==> src/rtl/dm_arb_pkg.sv <==
// dm_arb_pkg: shared types and constants for the data-memory arbiter.
package dm_arb_pkg;

   localparam int unsigned ADDR_W = 7;
   localparam int unsigned DATA_W = 8;

   localparam logic PORT_SPI = 1'b0;
   localparam logic PORT_LCL = 1'b1;

   typedef enum logic [1:0] {
      IDLE,
      ACCESS,
      RESP
   } arb_state_t;

endpackage

==> src/rtl/dm_arbiter_if.sv <==
// dm_arbiter_if: requester handshake plus data-memory bus of the arbiter.
// master = requesters/memory side, slave = arbiter side.
interface dm_arbiter_if #(
   parameter int unsigned ADDR_W = dm_arb_pkg::ADDR_W,
   parameter int unsigned DATA_W = dm_arb_pkg::DATA_W
);
   logic [1:0]        req;
   logic [1:0]        we;
   logic [1:0]        lock;
   logic [ADDR_W-1:0] addr0;
   logic [ADDR_W-1:0] addr1;
   logic [DATA_W-1:0] wdata0;
   logic [DATA_W-1:0] wdata1;
   logic [1:0]        gnt;
   logic [1:0]        rvalid;
   logic [DATA_W-1:0] rdata;
   logic [ADDR_W-1:0] dm_addr;
   logic              dm_we;
   logic [DATA_W-1:0] dm_din;
   logic [DATA_W-1:0] dm_dout;

   modport master (
      output req, we, lock, addr0, addr1, wdata0, wdata1, dm_dout,
      input  gnt, rvalid, rdata, dm_addr, dm_we, dm_din
   );

   modport slave (
      input  req, we, lock, addr0, addr1, wdata0, wdata1, dm_dout,
      output gnt, rvalid, rdata, dm_addr, dm_we, dm_din
   );
endinterface

==> src/rtl/dm_arb_pick.sv <==
// dm_arb_pick: combinational winner selection for the data-memory arbiter.
// Build option: DM_ARB_ROUND_ROBIN_EN -> contention goes to the port that
// was not served last; undefined -> port 0 always wins contention.
module dm_arb_pick
   import dm_arb_pkg::*;
(
   input  logic [1:0] req,
   input  logic [1:0] lock,
   input  logic       owner,
   input  logic       last,
   input  arb_state_t state,
   output logic       valid,
   output logic       winner
);

`ifndef DM_ARB_ROUND_ROBIN_EN
   logic unused_last;
   assign unused_last = last;
`endif

   // Lock continuation first, then a lone requester, then contention policy
   always_comb begin
      valid  = 1'b0;
      winner = PORT_SPI;
      if (state != ACCESS && req != 2'b00) begin
         valid = 1'b1;
         if (state == RESP && lock[owner] && req[owner]) begin
            winner = owner;
         end else if (req == 2'b01) begin
            winner = PORT_SPI;
         end else if (req == 2'b10) begin
            winner = PORT_LCL;
         end else begin
`ifdef DM_ARB_ROUND_ROBIN_EN
            winner = ~last;
`else
            winner = PORT_SPI;
`endif
         end
      end
   end

endmodule

==> src/rtl/dm_arbiter.sv <==
// dm_arbiter: shares one data memory between the SPI datapath (port 0) and
// a local requester (port 1). One access = ACCESS cycle (gnt) + RESP cycle
// (rvalid); arbitration happens at the edges leaving IDLE and RESP.
// Build option: DM_ARB_ROUND_ROBIN_EN (contention policy, see dm_arb_pick).
module dm_arbiter #(
   parameter int unsigned ADDR_W = dm_arb_pkg::ADDR_W,
   parameter int unsigned DATA_W = dm_arb_pkg::DATA_W
) (
   input logic         clk,
   input logic         reset,
   dm_arbiter_if.slave bus
);
   import dm_arb_pkg::*;

   arb_state_t        state;
   arb_state_t        state_nxt;
   logic              owner;
   logic              last;
   logic              pick_valid;
   logic              pick_winner;
   logic              win_we;
   logic [ADDR_W-1:0] win_addr;
   logic [DATA_W-1:0] win_wdata;

   dm_arb_pick u_pick (
      .req    (bus.req),
      .lock   (bus.lock),
      .owner  (owner),
      .last   (last),
      .state  (state),
      .valid  (pick_valid),
      .winner (pick_winner)
   );

   // Next state, per-port strobes and winner request-field mux
   always_comb begin
      state_nxt  = state;
      bus.gnt    = '0;
      bus.rvalid = '0;
      win_we     = bus.we[pick_winner];
      win_addr   = pick_winner ? bus.addr1  : bus.addr0;
      win_wdata  = pick_winner ? bus.wdata1 : bus.wdata0;
      unique case (state)
         IDLE:    state_nxt = pick_valid ? ACCESS : IDLE;
         ACCESS: begin
            bus.gnt[owner] = 1'b1;
            state_nxt      = RESP;
         end
         RESP: begin
            bus.rvalid[owner] = 1'b1;
            state_nxt         = pick_valid ? ACCESS : IDLE;
         end
         default: state_nxt = IDLE;
      endcase
   end

   // State, owner and last-served registers
   always_ff @(posedge clk or posedge reset) begin
      if (reset) begin
         state <= IDLE;
         owner <= PORT_SPI;
         last  <= PORT_LCL;
      end else begin
         state <= state_nxt;
         if (state == ACCESS) last  <= owner;
         if (pick_valid)      owner <= pick_winner;
      end
   end

   // Registered memory bus and read-data capture
   always_ff @(posedge clk or posedge reset) begin
      if (reset) begin
         bus.dm_addr <= '0;
         bus.dm_we   <= 1'b0;
         bus.dm_din  <= '0;
         bus.rdata   <= '0;
      end else begin
         if (state == ACCESS) begin
            bus.rdata <= bus.dm_dout;
            bus.dm_we <= 1'b0;
         end
         if (pick_valid) begin
            bus.dm_we   <= win_we;
            bus.dm_addr <= win_addr;
            bus.dm_din  <= win_wdata;
         end
      end
   end

endmodule

==> src/flat_wrapper.sv <==
// flat-port wrapper written by rule: the top's interface ports become plain ports
module dm_arbiter_flat import dm_arb_pkg::*;
#(
   parameter int unsigned ADDR_W = dm_arb_pkg::ADDR_W,
   parameter int unsigned DATA_W = dm_arb_pkg::DATA_W
)
  (clk, reset, bus_req, bus_we, bus_lock, bus_addr0, bus_addr1, bus_wdata0, bus_wdata1, bus_dm_dout, bus_gnt, bus_rvalid, bus_rdata, bus_dm_addr, bus_dm_we, bus_dm_din);
  dm_arbiter_if #(.ADDR_W(ADDR_W), .DATA_W(DATA_W)) bus_i ();
  input logic clk;
  input logic reset;
  input wire logic [$bits(bus_i.req)-1:0] bus_req;
  input wire logic [$bits(bus_i.we)-1:0] bus_we;
  input wire logic [$bits(bus_i.lock)-1:0] bus_lock;
  input wire logic [$bits(bus_i.addr0)-1:0] bus_addr0;
  input wire logic [$bits(bus_i.addr1)-1:0] bus_addr1;
  input wire logic [$bits(bus_i.wdata0)-1:0] bus_wdata0;
  input wire logic [$bits(bus_i.wdata1)-1:0] bus_wdata1;
  input wire logic [$bits(bus_i.dm_dout)-1:0] bus_dm_dout;
  output wire logic [$bits(bus_i.gnt)-1:0] bus_gnt;
  output wire logic [$bits(bus_i.rvalid)-1:0] bus_rvalid;
  output wire logic [$bits(bus_i.rdata)-1:0] bus_rdata;
  output wire logic [$bits(bus_i.dm_addr)-1:0] bus_dm_addr;
  output wire logic [$bits(bus_i.dm_we)-1:0] bus_dm_we;
  output wire logic [$bits(bus_i.dm_din)-1:0] bus_dm_din;
  assign bus_i.req = bus_req;
  assign bus_i.we = bus_we;
  assign bus_i.lock = bus_lock;
  assign bus_i.addr0 = bus_addr0;
  assign bus_i.addr1 = bus_addr1;
  assign bus_i.wdata0 = bus_wdata0;
  assign bus_i.wdata1 = bus_wdata1;
  assign bus_i.dm_dout = bus_dm_dout;
  assign bus_gnt = bus_i.gnt;
  assign bus_rvalid = bus_i.rvalid;
  assign bus_rdata = bus_i.rdata;
  assign bus_dm_addr = bus_i.dm_addr;
  assign bus_dm_we = bus_i.dm_we;
  assign bus_dm_din = bus_i.dm_din;
  dm_arbiter #(.ADDR_W(ADDR_W), .DATA_W(DATA_W)) u_core (.clk(clk), .reset(reset), .bus(bus_i));
endmodule
==> config.mk <==
export PLATFORM = ihp-sg13g2
export DESIGN_NAME = dm_arbiter_flat
export DESIGN_NICKNAME = d
export VERILOG_FILES = /design/src/rtl/dm_arb_pkg.sv /design/src/rtl/dm_arbiter_if.sv /design/src/rtl/dm_arb_pick.sv /design/src/rtl/dm_arbiter.sv /design/src/flat_wrapper.sv
export SDC_FILE = /design/constraint.sdc
export NUM_CORES = 1
export LEC_CHECK = 0
export BUFFER_PORTS_ARGS = -buffer_cell sg13g2_buf_2
export CAP_MARGIN = 25
export CORE_MARGIN = 35
export CORE_UTILIZATION = 52
export DETAILED_ROUTE_END_ITERATION = 8
export GPL_ROUTABILITY_DRIVEN = 0
export PLACE_DENSITY = 0.86
export SLEW_MARGIN = 10
export SYNTH_ARGS = -nofsm -noshare
export SYNTH_HDL_FRONTEND = slang
export SYNTH_SLANG_ARGS = --single-unit
==> constraint.sdc <==
create_clock -name clk -period 1.59 [get_ports clk]
set_input_delay 0.159 -clock clk [delete_from_list [all_inputs] [get_ports clk]]
set_output_delay 0.159 -clock clk [all_outputs]
set_load 0.02 [all_outputs]
==> reports/metrics.json, run 1 <==
{
  "run_status": {
    "outcome": "finished clean"
  },
  "sta": {
    "timing_hold_violations_final": 0,
    "slew_margin_rel_pct": 90.5,
    "timing.final.crit_period_ps": 1280,
    "timing_worst_slew_pin_value_ps": 238,
    "drv_fanout": 0,
    "clock-skew-final_ps": 4.65,
    "whs_ps": 144,
    "period_share_pct": 80.6,
    "max_clock_freq_mhz": 781,
    "report.final.slew_viol_count": 0,
    "grt_setup_unrepaired": "false",
    "timing.setup.tns_ps": 0,
    "final-setup-viol-count": 0,
    "worst_slack_ps": 309
  },
  "clock_network": {
    "number_of_buffers_inserted_during_clock_tree_synthesis": 5,
    "cts.sinks": 27,
    "worst_skew_pair.late_latency_ps": 200,
    "ctsHtreeMaxLevel": 2,
    "clock_tree_from_tritoncts": "done",
    "cts_resized": 0,
    "cts.clk_slew.worst_paths_ps": 50,
    "cts_root_buf": "buf_4",
    "cts_buffer_depth": 2,
    "postCtsSetupBuffers": 0,
    "post_cts_hold_buffer_count": 0
  },
  "die": {
    "die-height_um": 142,
    "start_util_pct": 55.0,
    "die_outline_width_um": 142,
    "dieArea_um2": 20100,
    "design.portCount": 74,
    "core_area_um2": 4870,
    "core.rowCount": 18,
    "number_of_tap_cells_added_at_floorplan": 0
  },
  "critical_path": {
    "depth_of_the_worst_register_to_register_path": 6,
    "crit_family": "buffers and inverters",
    "worst-setup-path-type": "register to primary output",
    "crit_chain": "nor2b_1 -> buf_1 -> nor2b_1 -> buf_2",
    "critical_path_data_required_time_ps": 1430,
    "critPathSlowestCell": "buf_1",
    "critical_path_depth": 4,
    "worst-path-max-fanout": 8,
    "critical_path.max_stage_delay_ps": 240,
    "critical_path.startpoint_type": "register",
    "timing.critical_path.to_type": "primary output",
    "r2r_slack_ps": 330,
    "worst_path_most_repeated_cell": "nor2b_1",
    "cp.buffers_inverters": 2,
    "critical_path_at_ps": 1120
  },
  "finish": {
    "design_area_um2": 3350,
    "num-fill-cells": 266,
    "total_inserted_antenna_cells": 0,
    "area.growth.synth_to_final_pct": 25.1,
    "post_route_cells_drive_above_1_share_pct": 32.0,
    "layout.nets": 294
  },
  "routing": {
    "route.metal3.wl_um": 2830,
    "detail_route.vias_per_cell": 5.36,
    "drt_wl_total_um": 7230,
    "routedWlPerCell_um": 29.3,
    "detailedRoute.firstPassIterationCount": 4,
    "number_of_vias_in_the_routed_layout": 1323,
    "detail_route.wirelength.metal2_um": 4280,
    "detail-route-antenna-nets": 0,
    "wl_metal4_um": 113,
    "detail_route.iter0.violations": 79,
    "route.detailed.drc": 0
  },
  "pwr": {
    "ir_drop_v": 0.00378,
    "pwr_density_cell_nw_per_um2": 573,
    "fin_total_pwr_mw": 1.92,
    "leakage_nw": 111
  },
  "grt": {
    "antenna_violations_before_repair": 0,
    "grt.overflow.total": 0,
    "grt_max_degree": 9,
    "first_global_vias": 1336,
    "track_usage_pct": 4.69,
    "grt_pass1_wl_um": 10000
  },
  "placement": {
    "dp_wirelength_um": 6190,
    "post_dp_cell_area_um2": 3270,
    "placement.setup.worst_slack_ps": 353,
    "buffer_ports.inserted": 72
  },
  "logic_synthesis": {
    "postSynthRegisterBits": 27,
    "syn_avg_cell_area_um2": 16.6,
    "postSynthNetCount": 207,
    "synthesis.area_um2": 2670,
    "syn-instance-count": 161,
    "synth.yosys.seq_area_share_pct": 49.5,
    "yosysUniqueCellTypes": 22,
    "yosys_warns": 1
  },
  "worst_hold_path": {
    "hold_path.class": "input pin to register",
    "worst_hold_path.num_cells": 3
  },
  "run": {
    "drv_cap": 0
  }
}
[cells in the final DEF (no fill, tap or decap)]
master | netlist | routed
buf_1 | 2 | 21
a21oi_1 | 1 | 1
mux2_1 | 8 | 8
nor2_1 | 3 | 3
nor2b_2 | 1 | 1
buf_4 | 2 | 5
a221oi_1 | 1 | 1
nand2_1 | 16 | 16
inv_1 | 19 | 20
dfrbpq_1 | 27 | 27
and3_1 | 1 | 1
nor2b_1 | 3 | 3
and2_1 | 3 | 3
nor2_2 | 1 | 1
o21ai_1 | 17 | 17
nand3_1 | 15 | 15
or3_1 | 1 | 1
nand3b_1 | 15 | 15
nor3_1 | 15 | 15
or2_1 | 1 | 1
buf_2 | 3 | 72
[kinds of logic after synthesis]
family,after synthesis,share of synthesized area (%)
DFF,27,49.5
muxes,8,5.43
AOI/OAI and AO/OA,19,6.65
buffers and inverters,32,11.8
and+or+nand+nor,75,26.7
[cell usage after synthesis]
cell      number  area share (%)
nor2b_2        1            0.47
inv_1         19             3.9
nor2_1         3            0.81
and3_1         1            0.47
mux2_1         8             5.4
o21ai_1       17             5.8
buf_2          3             1.0
buf_4          2             1.1
and2_1         3             1.0
buf_8          6             5.3
nor2_2         1            0.41
a221oi_1       1            0.54
or3_1          1            0.47
dfrbpq_1      27              49
nor3_1        15             5.1
nand3b_1      15             7.1
buf_1          2            0.54
nor2b_1        3             1.0
nand3_1       15             5.1
nand2_1       16             4.3
a21oi_1        1            0.34
or2_1          1            0.34
[area by class of cell]
| cell class | instances | area, um^2 | share of cell area, % |
|---|---|---|---|
| clock buffer | 5 | 72.6 | 2.17 |
| clock inverter | 1 | 5.44 | 0.163 |
| inverter | 19 | 103 | 3.09 |
| multi-input combinational | 102 | 1040 | 31.0 |
| sequential | 27 | 1320 | 39.5 |
| timing repair buffer | 93 | 806 | 24.1 |
[power by group]
part           internal, mW  switching (mW)  total, mW
clock                 0.118           0.137      0.255
combinational         0.224           0.281      0.505
sequential             1.11          0.0485       1.16
total                  1.45           0.466       1.92
[sequential cells by signal, indices dropped and copies added, names as in the netlist]
name,cells
u_core.bus.dm_we,1
u_core.bus.dm_din,8
u_core.owner,1
u_core.state,2
u_core.bus.rdata,8
u_core.bus.dm_addr,7
[stage by stage]
| step | instances | util, % |
|---|---|---|
| 5_1_grt | 247 | 68.8 |
| 3_3_place_gp | 241 | 67.2 |
| 6_report | 247 | 68.8 |
| 2_1_floorplan | 161 | - |
| 4_1_cts | 247 | 68.8 |
| 3_5_place_dp | 241 | 67.2 |
[final timing paths]
| kind | start | end |
|---|---|---|
| setup / recovery | u_core.state[0] | bus_gnt[0] |
| hold / removal | bus_addr1[5] | u_core.bus.dm_addr[5] |
| setup reg to reg | u_core.owner | u_core.bus.dm_din[0] |
| hold reg to reg | u_core.state[0] | u_core.state[0] |
| max in group asynchronous | reset | u_core.bus.dm_din[3] |
| min in group asynchronous | reset | u_core.state[0] |
[per-layer routing]
layer,part of all wire (%),global-route usage [%],vias to the layer above
Metal5,0,0,-
Metal4,1.6,0,0
Metal1,-,-,732
Metal3,39,6.73,29
Metal2,59,12.7,562
[tightest hold or removal path, stage by stage]
cell and delay, ps:
buf_2 60, nand3b_1 40, nand3_1 50
No activity file was read; power rests on OpenSTA's default activity.
==> run 2, diff against run 1 <==
CORE_UTILIZATION = 48   (was 52)
PLACE_DENSITY = 0.8   (was 0.86)
clock period = 1.3 ns   (was 1.59 ns; I/O delays follow)
==> reports/metrics.json, run 2 (synthesized netlist as in run 1, its figures left out) <==
{
  "die": {
    "core_area_um2": 5340,
    "die_outline_width_um": 145,
    "die-height_um": 145,
    "dieArea_um2": 20900,
    "number_of_tap_cells_added_at_floorplan": 0,
    "design.portCount": 74,
    "core.rowCount": 19,
    "start_util_pct": 50.1
  },
  "critical_path": {
    "critical_path.startpoint_type": "register",
    "critical_path.max_stage_delay_ps": 220,
    "cp.buffers_inverters": 3,
    "crit_family": "buffers and inverters",
    "worst_path_most_repeated_cell": "buf_2",
    "critical_path_at_ps": 1060,
    "critPathSlowestCell": "dfrbpq_1",
    "worst-setup-path-type": "register to primary output",
    "worst-path-max-fanout": 8,
    "critical_path_data_required_time_ps": 1170,
    "timing.critical_path.to_type": "primary output",
    "crit_chain": "nor2b_1 -> buf_2 -> buf_2 -> and2_1 -> buf_2"
  },
  "routing": {
    "detail_route.iter0.violations": 52,
    "number_of_vias_in_the_routed_layout": 1314,
    "routedWlPerCell_um": 27.8,
    "detail_route.vias_per_cell": 5.32,
    "detailedRoute.firstPassIterationCount": 4,
    "route.detailed.drc": 0,
    "drt_wl_total_um": 6870,
    "detail-route-antenna-nets": 0
  },
  "sta": {
    "timing.setup.tns_ps": 0,
    "report.final.slew_viol_count": 0,
    "period_share_pct": 91.5,
    "worst_slack_ps": 110,
    "max_clock_freq_mhz": 841,
    "timing.final.crit_period_ps": 1190,
    "timing_worst_slew_pin_value_ps": 229,
    "timing_hold_violations_final": 0,
    "grt_setup_unrepaired": "false",
    "final-setup-viol-count": 0,
    "clock-skew-final_ps": 1.89,
    "slew_margin_rel_pct": 90.9,
    "drv_fanout": 0
  },
  "grt": {
    "antenna_violations_before_repair": 0,
    "first_global_vias": 1327,
    "grt_max_degree": 9,
    "grt_pass1_wl_um": 9940,
    "track_usage_pct": 4.35,
    "grt.overflow.total": 0
  },
  "clock_network": {
    "post_cts_hold_buffer_count": 0,
    "cts_root_buf": "buf_4",
    "cts.clk_slew.worst_paths_ps": 50,
    "clock_tree_from_tritoncts": "done",
    "cts.sinks": 27,
    "worst_skew_pair.late_latency_ps": 190,
    "number_of_buffers_inserted_during_clock_tree_synthesis": 5,
    "cts_buffer_depth": 2,
    "ctsHtreeMaxLevel": 2
  },
  "finish": {
    "finish.cell_count_without_fillers": 247,
    "layout.nets": 294,
    "num-fill-cells": 291,
    "post_route_cells_drive_above_1_share_pct": 32.8,
    "total_inserted_antenna_cells": 0,
    "mostFrequentLayoutCell": "buf_2",
    "largestRegisters": "u_core.bus.dm_din x8, u_core.bus.rdata x8, u_core.bus.dm_addr x7",
    "most_frequent_cells_in_the_layout": "74 x buf_2, 27 x dfrbpq_1, 20 x inv_1",
    "area.growth.synth_to_final_pct": 25.2
  },
  "pwr": {
    "leakage_nw": 143,
    "pwr_density_cell_nw_per_um2": 694,
    "ir_drop_v": 0.00497
  },
  "placement": {
    "dp_wirelength_um": 6020,
    "placement.setup.worst_slack_ps": 193,
    "place.detailed.instances": 241,
    "buffer_ports.inserted": 72
  },
  "run": {
    "drv_cap": 0
  },
  "run_status": {
    "outcome": "finished clean"
  },
  "worst_hold_path": {
    "hold_path.class": "input pin to register"
  }
}
==> run 2: cell types whose count changed in the layout (fill, tap and decap cells not counted) <==
cell / delta
buf_1: -2
buf_2: +2
==> run 2: final timing paths <==
path | start | to | slack (ps) | cells after the start
worst max-delay path | u_core.state[0] | bus_gnt[1] | 110 | 5
worst min-delay path | bus_wdata1[4] | u_core.bus.dm_din[4] | 120 | 3
worst max register to register | u_core.owner | u_core.bus.dm_we | 150 | 6
worst min register to register | u_core.state[0] | u_core.state[0] | 310 | 1
max in group asynchronous | reset | u_core.bus.dm_addr[6] | 720 | 3
min in group asynchronous | reset | u_core.bus.dm_addr[2] | 290 | 2
==> run 2: report_power, final <==
part | switching, mW | internal (mW)
Clock | 0.156 | 0.144
Sequential | 0.0598 | 1.36
Combinational | 0.334 | 0.277
==> run 2: per-stage QoR <==
stage / util (%) / hold WS [ps] / power, mW / area [um^2]
2_1_floorplan: - / 251 / 1.82 / 2670
3_3_place_gp: 61.2 / 283 / 2.04 / 3270
3_5_place_dp: 61.2 / 295 / 2.05 / 3270
5_1_grt: 62.7 / 113 / 2.43 / 3350
6_report: 62.7 / 121 / 2.33 / 3350
4_1_cts: 62.6 / 117 / 2.35 / 3350
==> run 2: final cells by class <==
type                            instances  area, um^2  area share [%]
Clock buffer                            5        72.6            2.17
Inverter                               19         103            3.09
Timing Repair Buffer                   93         809            24.2
Sequential cell                        27        1320            39.5
Multi-Input combinational cell        102        1040            30.9
Clock inverter                          1        5.44           0.163
==> run 2: tightest hold or removal path: stages <==
cell and delay (ps):
buf_2 60, nand3b_1 40, nand3_1 50
==> run 2: timing repair <==
item	4_1_cts	5_1_grt
gates resized for setup	0	1
setup endpoints to repair	0	1
setup buffers	0	0
==> run 2: per-layer routing <==
metal | wire length [um] | track usage (%) | vias up
Metal1 | - | - | 732
Metal2 | 3790 | 11.5 | 558
Metal3 | 2890 | 6.45 | 24
Metal4 | 187 | 0 | 0
Metal5 | 0 | 0 | -
==> run 3, diff against run 2 <==
CTS_BUF_LIST = sg13g2_buf_16   (was not set)
==> reports/metrics.json, run 3 (synthesized netlist as in run 1, its figures left out) <==
{
  "run_status": {
    "outcome": "finished clean"
  },
  "routing": {
    "detail-route-antenna-nets": 0,
    "wl_metal4_um": 182,
    "detail_route.iter0.violations": 83,
    "route.metal3.wl_um": 2880,
    "detail_route.vias_per_cell": 5.34,
    "routedWlPerCell_um": 28.0,
    "drt_wl_total_um": 6910,
    "detailedRoute.firstPassIterationCount": 4,
    "detail_route.wirelength.metal2_um": 3850,
    "route.detailed.drc": 0,
    "number_of_vias_in_the_routed_layout": 1318
  },
  "critical_path": {
    "critical_path.endpoint": "bus_gnt[1]",
    "timing.critical_path.to_type": "primary output",
    "worst-setup-path-type": "register to primary output",
    "critical_path.startpoint_type": "register",
    "rr_endpoint": "u_core.bus.dm_we",
    "critical_path_data_required_time_ps": 1170,
    "critical_path_at_ps": 1070,
    "depth_of_the_worst_register_to_register_path": 6,
    "critPathLaunch": "u_core.state[0]",
    "worst-path-max-fanout": 8,
    "reg2reg_from": "u_core.owner",
    "r2r_slack_ps": 170
  },
  "pwr": {
    "ir_drop_v": 0.00736,
    "relative_contribution_of_combinational_cells_to_total_power_pct": 21.7,
    "pwr_density_cell_nw_per_um2": 803,
    "p_int_mw": 2.20,
    "switching_power_summed_over_all_nets_mw": 0.612,
    "clockPowerShare_pct": 27.7,
    "fin_total_pwr_mw": 2.81,
    "sequentialPowerShare_pct": 50.6,
    "power.switching_fraction_pct": 21.8,
    "leakage_nw": 139
  },
  "clock_network": {
    "number_of_buffers_inserted_during_clock_tree_synthesis": 5,
    "cts_resized": 0,
    "cts_buffer_depth": 2,
    "cts.sinks": 27,
    "post_cts_hold_buffer_count": 0,
    "cts_root_buf": "buf_16",
    "postCtsSetupBuffers": 0,
    "worst_skew_pair.late_latency_ps": 130,
    "cts.clk_slew.worst_paths_ps": 20,
    "clock_tree_from_tritoncts": "done",
    "ctsHtreeMaxLevel": 2
  },
  "finish": {
    "post_route_cells_drive_above_1_share_pct": 32.4,
    "design_area_um2": 3500,
    "total_inserted_antenna_cells": 0,
    "most_frequent_cells_in_the_layout": "73 x buf_2, 27 x dfrbpq_1, 20 x inv_1, 20 x buf_1, 17 x o21ai_1",
    "area.growth.synth_to_final_pct": 30.9,
    "mostFrequentLayoutCell": "buf_2",
    "finish.cell_count_without_fillers": 247,
    "layout.nets": 294,
    "largestRegisters": "u_core.bus.dm_din x8, u_core.bus.rdata x8, u_core.bus.dm_addr x7"
  },
  "grt": {
    "grt.overflow.total": 0,
    "antenna_violations_before_repair": 0,
    "grt_pass1_wl_um": 10000,
    "grt_max_degree": 9,
    "track_usage_pct": 4.38,
    "first_global_vias": 1338
  },
  "die": {
    "design.portCount": 74,
    "core_area_um2": 5340,
    "die-height_um": 145,
    "core.rowCount": 19,
    "start_util_pct": 50.1,
    "die_outline_width_um": 145,
    "dieArea_um2": 20900,
    "number_of_tap_cells_added_at_floorplan": 0
  },
  "sta": {
    "max_clock_freq_mhz": 833,
    "clock-skew-final_ps": 0.990,
    "timing.setup.tns_ps": 0,
    "drv_fanout": 0,
    "final-setup-viol-count": 0,
    "report.final.slew_viol_count": 0,
    "period_share_pct": 92.3,
    "grt_setup_unrepaired": "false",
    "timing_worst_slew_pin_value_ps": 232,
    "whs_ps": 182,
    "timing.final.crit_period_ps": 1200,
    "timing_hold_violations_final": 0,
    "slew_margin_rel_pct": 90.8
  },
  "run": {
    "drv_cap": 0
  },
  "placement": {
    "place.detailed.instances": 241,
    "post_dp_cell_area_um2": 3270,
    "buffer_ports.inserted": 72,
    "dp_wirelength_um": 6020
  },
  "worst_hold_path": {
    "hold_path.class": "input pin to register"
  }
}
run 3: cell types whose count changed in the layout (fill, tap and decap cells not counted):
cell    before  now
buf_2       74   73
buf_16       0    5
buf_1       19   20
buf_4        5    0
run 3: routing by layer:
metal	part of all wire (%)	GRT usage [%]	vias to the layer above
Metal5	0	0	-
Metal4	2.6	0	0
Metal3	42	6.45	27
Metal2	56	11.6	557
Metal1	-	-	734
run 3: worst min-delay path by stage:
stage,startpoint,to,slack [ps],cells after the start
final,bus_addr1[2],u_core.bus.dm_addr[2],180,3
after global routing,bus_addr1[2],u_core.bus.dm_addr[2],180,3
after CTS,bus_addr1[2],u_core.bus.dm_addr[2],180,3
after detailed placement,u_core.state[0],u_core.state[0],300,1
after global placement,u_core.state[0],u_core.state[0],280,1
after floorplan,bus_addr1[0],u_core.bus.dm_addr[0],250,2
run 3: power by group through the flow:
stage | Sequential (mW) | Combinational (mW) | Clock [mW]
2_1_floorplan | 1.52 | 0.300 | 0
3_3_place_gp | 1.42 | 0.616 | 0
3_5_place_dp | 1.43 | 0.622 | 0
4_1_cts | 1.43 | 0.625 | 0.787
5_1_grt | 1.44 | 0.672 | 0.808
6_report | 1.42 | 0.609 | 0.779
run 3: per-stage QoR:
stage	util, %	setup slack [ps]
floorplan	-	413
global placement	61.2	216
detailed placement	61.2	193
CTS	65.5	86.3
global route	65.5	31.9
finish	65.5	100
run 3: area by class of cell:
type | count | area (um^2)
clock buffers | 5 | 227
multi-input cells | 102 | 1040
flip-flops and latches | 27 | 1320
clock inverters | 1 | 5.44
fillers | 273 | 1840
inverters | 19 | 103
repair buffers | 93 | 807
run 3: worst max-delay path: stages (launching register included):
cell	delay, ps
dfrbpq_1	210
nor2b_1	130
buf_2	130
buf_1	220
and2_1	140
buf_2	100
